File: config.mk
export PLATFORM = ihp-sg13g2
export DESIGN_NAME = fetch_seq
export DESIGN_NICKNAME = d
export VERILOG_FILES = /design/src/rtl/fetch_seq_pkg.sv /design/src/rtl/fetch_seq_pc_counter.sv /design/src/rtl/fetch_seq.sv
export SDC_FILE = /design/constraint.sdc
export NUM_CORES = 1
export LEC_CHECK = 0
export BUFFER_PORTS_ARGS = -buffer_cell sg13g2_buf_2
export CAP_MARGIN = 25
export CORE_AREA = 20 20 83 86
export DETAILED_ROUTE_END_ITERATION = 8
export DIE_AREA = 0 0 103 106
export GPL_TIMING_DRIVEN = 0
export PLACE_DENSITY = 0.47
export RECOVER_POWER = 25
export SLEW_MARGIN = 25
export SYNTH_ARGS = -nofsm -noshare
export SYNTH_HDL_FRONTEND = slang
export SYNTH_SLANG_ARGS = --single-unit
File: constraint.sdc
create_clock -name reg_clk -period 1.2 [get_ports reg_clk]
set_input_delay 0.06 -clock reg_clk [delete_from_list [all_inputs] [get_ports reg_clk]]
set_output_delay 0.06 -clock reg_clk [all_outputs]
set_load 0.02 [all_outputs]
File: src/rtl/fetch_seq_pkg.sv
// Shared definitions for the fetch/decode sequencer: opcodes, ALU codes, FSM states.
// The PAUSE state is only reachable when FETCH_SEQ_SINGLE_STEP_EN is defined.
package fetch_seq_pkg;

  localparam logic [3:0] OP_NOP = 4'h0;
  localparam logic [3:0] OP_LDI = 4'h1;
  localparam logic [3:0] OP_ADD = 4'h2;
  localparam logic [3:0] OP_SUB = 4'h3;
  localparam logic [3:0] OP_JMP = 4'h4;
  localparam logic [3:0] OP_JZ  = 4'h5;
  localparam logic [3:0] OP_HLT = 4'hF;

  localparam logic [1:0] ALU_PASS = 2'b00;
  localparam logic [1:0] ALU_ADD  = 2'b01;
  localparam logic [1:0] ALU_SUB  = 2'b10;

  typedef enum logic [2:0] {
    ST_FETCH   = 3'd0,
    ST_DECODE  = 3'd1,
    ST_OPERAND = 3'd2,
    ST_HALT    = 3'd3,
    ST_PAUSE   = 3'd4
  } state_t;

  // Instructions carrying a second word (immediate or jump target).
  function automatic logic two_word(input logic [3:0] op);
    return (op >= OP_LDI) && (op <= OP_JZ);
  endfunction

endpackage

File: src/rtl/fetch_seq_pc_counter.sv
// Program counter register: synchronous reset to RESET_VECTOR, load has priority over increment.
// Wraps silently modulo 2^ADDR_W.
module pc_counter #(
  parameter int ADDR_W       = 4,
  parameter int RESET_VECTOR = 0
) (
  input  logic              i_clk,
  input  logic              i_rst,
  input  logic              i_inc,
  input  logic              i_load,
  input  logic [ADDR_W-1:0] i_loadVal,
  output logic [ADDR_W-1:0] o_pc
);

  logic [ADDR_W-1:0] r_pc;

  always_ff @(posedge i_clk) begin
    if (i_rst) begin
      r_pc <= ADDR_W'(RESET_VECTOR);
    end else if (i_load) begin
      r_pc <= i_loadVal;
    end else if (i_inc) begin
      r_pc <= r_pc + ADDR_W'(1);
    end
  end

  assign o_pc = r_pc;

endmodule

File: src/rtl/fetch_seq.sv
// Fetch/decode sequencer for the 4-bit core: owns the PC, pulses IR load, sequences two-word instructions.
// Optional FETCH_SEQ_SINGLE_STEP_EN adds a `step` input and a PAUSE state after each instruction.
module fetch_seq
  import fetch_seq_pkg::*;
#(
  parameter int DATA_W       = 4,
  parameter int ADDR_W       = 4,
  parameter int RESET_VECTOR = 0
) (
  input  logic              reg_clk,
  input  logic              reg_rst,
`ifdef FETCH_SEQ_SINGLE_STEP_EN
  input  logic              step,
`endif
  input  logic              run,
  input  logic [DATA_W-1:0] mem_data,
  input  logic [DATA_W-1:0] ir_q,
  input  logic              zero_flag,
  output logic [ADDR_W-1:0] pc_addr,
  output logic              ir_en,
  output logic              acc_en,
  output logic [1:0]        alu_op,
  output logic [DATA_W-1:0] operand,
  output logic              halted
);

  state_t      r_state;
  logic        w_opLegal;
  logic [3:0]  w_op;
  logic        w_isAlu;
  logic        w_isJmp;
  logic        w_isJz;
  logic        w_isHlt;
  logic        w_twoWord;
  logic        w_inOperand;
  logic        w_pcLoad;
  logic        w_pcInc;
  state_t      w_afterExec;

  // Opcode is the whole word; any set bit above the low nibble makes it an undefined (NOP) opcode.
  assign w_opLegal   = ((ir_q >> 4) == '0);
  assign w_op        = w_opLegal ? ir_q[3:0] : OP_NOP;
  assign w_isAlu     = (w_op == OP_LDI) || (w_op == OP_ADD) || (w_op == OP_SUB);
  assign w_isJmp     = (w_op == OP_JMP);
  assign w_isJz      = (w_op == OP_JZ);
  assign w_isHlt     = (w_op == OP_HLT);
  assign w_twoWord   = two_word(w_op);

  assign w_inOperand = (r_state == ST_OPERAND) && !reg_rst;
  assign w_pcLoad    = w_inOperand && (w_isJmp || (w_isJz && zero_flag));
  assign w_pcInc     = !reg_rst && (((r_state == ST_FETCH) && run) || (r_state == ST_OPERAND));

`ifdef FETCH_SEQ_SINGLE_STEP_EN
  assign w_afterExec = ST_PAUSE;
`else
  assign w_afterExec = ST_FETCH;
`endif

  pc_counter #(
    .ADDR_W       (ADDR_W),
    .RESET_VECTOR (RESET_VECTOR)
  ) u_pc (
    .i_clk     (reg_clk),
    .i_rst     (reg_rst),
    .i_inc     (w_pcInc),
    .i_load    (w_pcLoad),
    .i_loadVal (mem_data[ADDR_W-1:0]),
    .o_pc      (pc_addr)
  );

  always_ff @(posedge reg_clk) begin
    if (reg_rst) begin
      r_state <= ST_FETCH;
    end else begin
      case (r_state)
        ST_FETCH:   if (run) r_state <= ST_DECODE;
        ST_DECODE: begin
          if (w_isHlt)        r_state <= ST_HALT;
          else if (w_twoWord) r_state <= ST_OPERAND;
          else                r_state <= w_afterExec;
        end
        ST_OPERAND: r_state <= w_afterExec;
        ST_HALT:    r_state <= ST_HALT;
`ifdef FETCH_SEQ_SINGLE_STEP_EN
        ST_PAUSE:   if (step) r_state <= ST_FETCH;
`endif
        default:    r_state <= ST_FETCH;
      endcase
    end
  end

  // Outputs decode the state register; reset suppresses every strobe in the cycle it is asserted.
  assign ir_en   = !reg_rst && (r_state == ST_FETCH) && run;
  assign acc_en  = w_inOperand && w_isAlu;
  assign operand = acc_en ? mem_data : '0;
  assign halted  = !reg_rst && (r_state == ST_HALT);

  always_comb begin
    alu_op = ALU_PASS;
    if (acc_en) begin
      case (w_op)
        OP_ADD:  alu_op = ALU_ADD;
        OP_SUB:  alu_op = ALU_SUB;
        default: alu_op = ALU_PASS;
      endcase
    end
  end

endmodule

Word-level counts from Yosys, hierarchy flattened
Index checks and enable logic that the tools add are counted.
Word-level totals
  register bits after elaboration: 7
  input bits: 12
  output and inout bits: 13
  word-level logic and storage cells: 41
Cells by class
  $add $sub $neg: 1
  magnitude comparators: 2
  equality and inequality tests: 10
  multiplexer cells: 9
  reduce and logical (&&, ||, !) cells: 17
Operator list (number)
  4-bit two-way mux: 3
  1-bit logical AND: 10
  3-bit case mux with 3 select lines: 1
  4-bit by 2-bit equality test with 1-bit output, second input constant: 2
  4-bit by 3-bit equality test with 1-bit output, second input constant: 2
  3-bit by 2-bit equality test with 1-bit output, second input constant: 2
  2-bit two-way mux: 3
  4-bit by 1-bit adder with 4-bit output, second input constant: 1
  4-bit by 1-bit equality test with 1-bit output, second input constant: 1
  4-bit equality test, second input constant: 1
  4-bit by 1-bit >= comparator with 1-bit output, second input constant: 1
  4-bit by 3-bit <= comparator with 1-bit output, second input constant: 1
  1-bit logical OR: 4
  2-bit case mux with 2 select lines: 1
  3-bit by 1-bit equality test with 1-bit output, second input constant: 1
  3-bit logical NOT: 1
  3-bit two-way mux: 1
  2-bit != test, second input constant: 1
  2-bit nonzero test: 1
  1-bit logical NOT: 1

Depth between registers and ports, before layout
  depth in word-level cells: 6
  mapped depth: 4

Hierarchy
Synthesis repeated with hierarchy kept, for this count alone.
Second synthesis, totals
  cells, all modules: 58
  area, all modules: 783.8 um^2
By module, submodules not included
  fetch_seq: times used 1, cells an instance 35, area each 406.4 um^2, sequential area each 98.0 um^2
  pc_counter: times used 1, cells an instance 23, area each 377.4 um^2, sequential area each 196.0 um^2

Least setup slack after synthesis
OpenSTA, ideal clock, no wires.
  path type: reg-to-reg
  from: register r_state[1]
  to: register u_pc.r_pc[0], in the netlist u_pc.o_pc[0]
  setup time: 0.134 ns
  data arrival time: 0.766 ns
  setup slack: 0.300 ns
  stages on the path, launching flop included: 5
  clock period less this slack: 0.900 ns
  path through: dfrbpq_1 -> nor2b_2 -> nand4_1 -> o21ai_1 -> a221oi_1
On the way
  word-level cells in the longest chain between the ends: 5
RTL lines
  start: declaration: RTL line fetch_seq.sv:27  | state_t r_state;
  start signal: assignment: RTL line fetch_seq.sv:80  | else r_state <= w_afterExec;
  start signal: assignment: RTL line fetch_seq.sv:82  | ST_OPERAND: r_state <= w_afterExec;
  3-bit logical NOT: RTL line fetch_seq.sv:51  | assign w_pcInc = !reg_rst && (((r_state == ST_FETCH) && run) || (r_state == ST_OPERAND));
  1-bit logical AND: RTL line fetch_seq.sv:51
  1-bit logical OR: RTL line fetch_seq.sv:51
  1-bit logical AND: RTL line fetch_seq.sv:51
  2-bit nonzero test (no source line)
  end signal: assignment: RTL line fetch_seq_pc_counter.sv:19  | r_pc <= ADDR_W'(RESET_VECTOR);
  end signal: assignment: RTL line fetch_seq_pc_counter.sv:21  | r_pc <= i_loadVal;
  end signal: assignment: RTL line fetch_seq_pc_counter.sv:23  | r_pc <= r_pc + ADDR_W'(1);
  end: declaration: RTL line fetch_seq_pc_counter.sv:15  | logic [ADDR_W-1:0] r_pc;
Several ways; a longest one is shown, not always the timed one.
A chain may end at the register's enable or synchronous reset.

Worst setup path in the final report
Ends and elaborated chain as after synthesis.

==> impl_results.html <==
<table>
<tr><th>Metric</th><th>Value</th></tr>
<tr><th colspan="2">Run status</th></tr>
<tr><td>Result of the run</td><td>finished clean</td></tr>
<tr><th colspan="2">Hold path</th></tr>
<tr><td>Min-delay src</td><td>reg_rst</td></tr>
<tr><td>Min-delay worst type</td><td>primary input to register</td></tr>
<tr><th colspan="2">Power and ir drop</th></tr>
<tr><td>Power density of the placed cells</td><td>409 nW/um^2</td></tr>
<tr><td>Combinational power share</td><td>15.4%</td></tr>
<tr><td>Sw frac</td><td>20.5%</td></tr>
<tr><td>Power Internal</td><td>365 uW</td></tr>
<tr><td>Sequential cell fraction of total power</td><td>63.8%</td></tr>
<tr><td>Part of the total power dissipated in the clock network</td><td>20.8%</td></tr>
<tr><td>Switching power summed over all nets</td><td>94.2 uW</td></tr>
<tr><td>Highest ir drop seen on vdd</td><td>1.06 mV</td></tr>
<tr><td>Leakage power of the design</td><td>167 nW</td></tr>
<tr><th colspan="2">STA</th></tr>
<tr><td>Worst relative slew slack</td><td>87.4%</td></tr>
<tr><td>Clock skew after layout</td><td>0.00200 ns</td></tr>
<tr><td>Tightest Pin Transition</td><td>0.315 ns</td></tr>
<tr><td>Worst hold slack across all endpoints</td><td>0.0823 ns</td></tr>
<tr><td>Final setup viols</td><td>0</td></tr>
<tr><td>Min cycle time layout</td><td>1.07 ns</td></tr>
<tr><td>Peak clock frequency supported by timing</td><td>932 MHz</td></tr>
<tr><td>Fin. Hold Viols</td><td>0</td></tr>
<tr><td>Unrepaired setup endpoints after global routing</td><td>no</td></tr>
<tr><td>Setup TNS</td><td>0 ns</td></tr>
<tr><td>Pins over their fanout limit</td><td>0</td></tr>
<tr><td>Share of the cycle needed by the critical path after routing</td><td>89.4%</td></tr>
<tr><td>Final max-slew violation count</td><td>0</td></tr>
<tr><td>Setup slack of the critical path after layout</td><td>0.127 ns</td></tr>
<tr><th colspan="2">Setup path</th></tr>
<tr><td>Maximum fanout along the worst path</td><td>6</td></tr>
<tr><td>Kind of critical path</td><td>register to register</td></tr>
<tr><td>Worst endpoint required time</td><td>1.22 ns</td></tr>
<tr><td>Largest stage delay on the critical path</td><td>0.30 ns</td></tr>
<tr><td>Cell-by-cell listing of the critical path</td><td>nor2b_2, nand4_1, o21ai_1, a221oi_1</td></tr>
<tr><td>Slowest CP cell</td><td>sg13g2_nand4_1</td></tr>
<tr><td>Crit path buffers/inverters</td><td>0</td></tr>
<tr><td>Worst endpoint data arrival time</td><td>1.09 ns</td></tr>
<tr><td>Setup crit start</td><td>r_state[1]</td></tr>
<tr><td>Family with the most delay on the worst path</td><td>simple AND/OR/NAND/NOR gates</td></tr>
<tr><td>Startpoint Class</td><td>register</td></tr>
<tr><td>Element type at the critical path end</td><td>register</td></tr>
<tr><td>FF-to-FF Start</td><td>r_state[1]</td></tr>
<tr><th colspan="2">Yosys</th></tr>
<tr><td>Area of the mapped netlist</td><td>842 um^2</td></tr>
<tr><td>Register bit total from synthesis</td><td>6</td></tr>
<tr><td>Register area share after synthesis</td><td>34.9%</td></tr>
<tr><td>Post-synthesis area per instance</td><td>13.0 um^2</td></tr>
<tr><td>Yosys warns</td><td>1</td></tr>
<tr><td>Count of different cell masters after synthesis</td><td>22</td></tr>
<tr><td>Cell count after synthesis</td><td>65</td></tr>
<tr><th colspan="2">Die</th></tr>
<tr><td>Die Ht</td><td>106 um</td></tr>
<tr><td>Effective utilization at floorplan</td><td>22.3%</td></tr>
<tr><td>Site row count</td><td>16</td></tr>
<tr><td>Horiz. Die Dim</td><td>103 um</td></tr>
<tr><td>Tap cell count</td><td>0</td></tr>
<tr><td>Placeable core region</td><td>3770 um^2</td></tr>
<tr><td>Area of the die</td><td>10,900 um^2</td></tr>
<tr><td>I/O pins</td><td>25</td></tr>
<tr><th colspan="2">Placed design</th></tr>
<tr><td>Standard cell area after detailed placement</td><td>1100 um^2</td></tr>
<tr><td>Port Buffer Count</td><td>24</td></tr>
<tr><td>Dpl ws</td><td>0.130 ns</td></tr>
<tr><td>Placed wire-length estimate</td><td>1.80 mm</td></tr>
<tr><td>GP Congestion</td><td>0.549</td></tr>
<tr><th colspan="2">Layout</th></tr>
<tr><td>Fin nets</td><td>111</td></tr>
<tr><td>Share of cells above drive strength 1</td><td>28.9%</td></tr>
<tr><td>Layout Area Growth over Synthesis</td><td>33.4%</td></tr>
<tr><td>Fillers</td><td>269</td></tr>
<tr><td>Number of antenna diodes</td><td>0</td></tr>
<tr><td>Final instance area</td><td>1120 um^2</td></tr>
<tr><th colspan="2">Drt</th></tr>
<tr><td>Via count</td><td>512</td></tr>
<tr><td>Antenna viol nets, final</td><td>0</td></tr>
<tr><td>Average detailed-routed wire length per instance</td><td>22.3 um</td></tr>
<tr><td>Count of unresolved DRC violations after routing</td><td>0</td></tr>
<tr><td>Number of detailed-routing iterations run before antenna repair</td><td>3</td></tr>
<tr><td>Drt first-iter violations</td><td>14</td></tr>
<tr><td>DR vias/cell</td><td>5.28</td></tr>
<tr><td>Wirelength, routed</td><td>2.16 mm</td></tr>
<tr><th colspan="2">Global routing</th></tr>
<tr><td>Pin count of the biggest net entering global routing</td><td>8</td></tr>
<tr><td>Remaining Overflow, GRT</td><td>0</td></tr>
<tr><td>Global-route wire length before repair</td><td>3.28 mm</td></tr>
<tr><td>Initial antenna violation count</td><td>0</td></tr>
<tr><td>Global router's overall resource usage</td><td>2.92%</td></tr>
<tr><td>Via count of the first global-routing pass</td><td>534</td></tr>
<tr><th colspan="2">Clock network</th></tr>
<tr><td>Num CTS Buffers</td><td>3</td></tr>
<tr><td>Number of hold-repair buffers added at the cts stage</td><td>0</td></tr>
<tr><td>CTS tree</td><td>done</td></tr>
<tr><td>Clock root buffer</td><td>sg13g2_buf_2</td></tr>
<tr><td>Clk pin slew, worst setup/hold paths</td><td>0.04 ns</td></tr>
<tr><td>CTS H-tree lvls</td><td>1</td></tr>
<tr><td>Count of clock tree sinks</td><td>6</td></tr>
<tr><td>Largest buffer count on any clock path</td><td>2</td></tr>
<tr><td>Insertion delay to the later sink of the worst-skew pair</td><td>0.14 ns</td></tr>
<tr><th colspan="2">Job</th></tr>
<tr><td>Number of violations of the max-capacitance limit</td><td>0</td></tr>
</table>
registers in the layout (all words and copies together) (netlist names):
name,cells
r_state,2
u_pc.o_pc,4
cells in the mapped netlist, drive strengths merged:
cell / instances / area (um^2)
tiehi: 1 / 7.26
and3: 2 / 25.4
and4: 1 / 14.5
a22oi: 3 / 32.5
or2: 2 / 18.1
nor4: 3 / 32.7
nand2b: 3 / 27.2
nand3: 2 / 18.1
and2: 5 / 45.4
nor2: 8 / 61.7
o21ai: 4 / 36.3
nand4: 2 / 21.8
a21oi: 7 / 63.5
xor2: 1 / 14.5
nor2b: 3 / 34.5
dfrbpq: 6 / 294
inv: 6 / 32.7
nand2: 4 / 29.0
a221oi: 1 / 14.5
mux2: 1 / 18.1
repair_timing:
item                                    4_1_cts  5_1_grt
resized for setup                             1        0
endpoints found under the setup margin        1        0
setup buffers                                 0        0
worst register-to-register path, stage delays in order (launching register included):
cell	delay, ns
sg13g2_dfrbpq_1	0.24
sg13g2_nor2b_2	0.14
sg13g2_nand4_1	0.30
sg13g2_o21ai_1	0.17
sg13g2_a221oi_1	0.10
metal layers:
layer	vias up	global-route usage [%]	wire [um]
Metal1	291	-	-
Metal4	0	0	19
Metal5	-	0	0
Metal2	217	6.53	1040
Metal3	4	5.30	1100
stage by stage:
stage / instances / power, mW / utilization, %
after detailed placement: 94 / 0.368 / 29.0
after CTS: 97 / 0.464 / 29.9
final: 97 / 0.459 / 29.8
after floorplan: 70 / 0.334 / -
after global placement: 94 / 0.368 / 29.0
after global routing: 97 / 0.481 / 29.8
final cells by class:
cell class | instances | area, um^2 | share of cell area [%]
tie cells | 6 | 43.5 | 3.88
inverters | 6 | 32.7 | 2.91
repair buffers | 24 | 212 | 18.9
multi-input cells | 52 | 513 | 45.7
flip-flops and latches | 6 | 294 | 26.2
clock buffers | 3 | 27.2 | 2.42
cells by family after synthesis:
family	share of synthesized area, %
AND/OR/NAND/NOR	39.0
AO/OA/AOI/OAI	17.4
flip-flops	34.9
buffers and inverters	3.88
XOR/XNOR	1.72
multiplexers	2.16
other	0.862
power groups by stage:
stage               Combinational [mW]  Sequential (mW)  Clock (mW)
finish                          0.0709            0.293      0.0953
global route                    0.0783            0.294       0.108
CTS                             0.0723            0.293      0.0986
detailed placement              0.0717            0.296           0
global placement                0.0715            0.296           0
floorplan                       0.0350            0.299           0
cells in the final DEF (no fill, tap or decap), types with 3 or more instances in the layout:
master	n
sg13g2_buf_2	24
sg13g2_nor2_1	7
sg13g2_inv_1	6
sg13g2_a21oi_1	6
sg13g2_dfrbpq_1	6
sg13g2_tiehi	6
sg13g2_and2_1	5
sg13g2_nand2_1	4
sg13g2_o21ai_1	4
sg13g2_nand2b_1	3
sg13g2_nor4_1	3
sg13g2_a22oi_1	3
sg13g2_buf_1	3
final timing paths:
check / slack (ns) / cells past startpoint / endpoint
max: 0.13 / 4 / u_pc.o_pc[0]
min: 0.08 / 2 / u_pc.o_pc[2]
max reg2reg: 0.13 / 4 / u_pc.o_pc[0]
min reg2reg: 0.34 / 2 / r_state[1]
(Power assumes the default switching activity.)
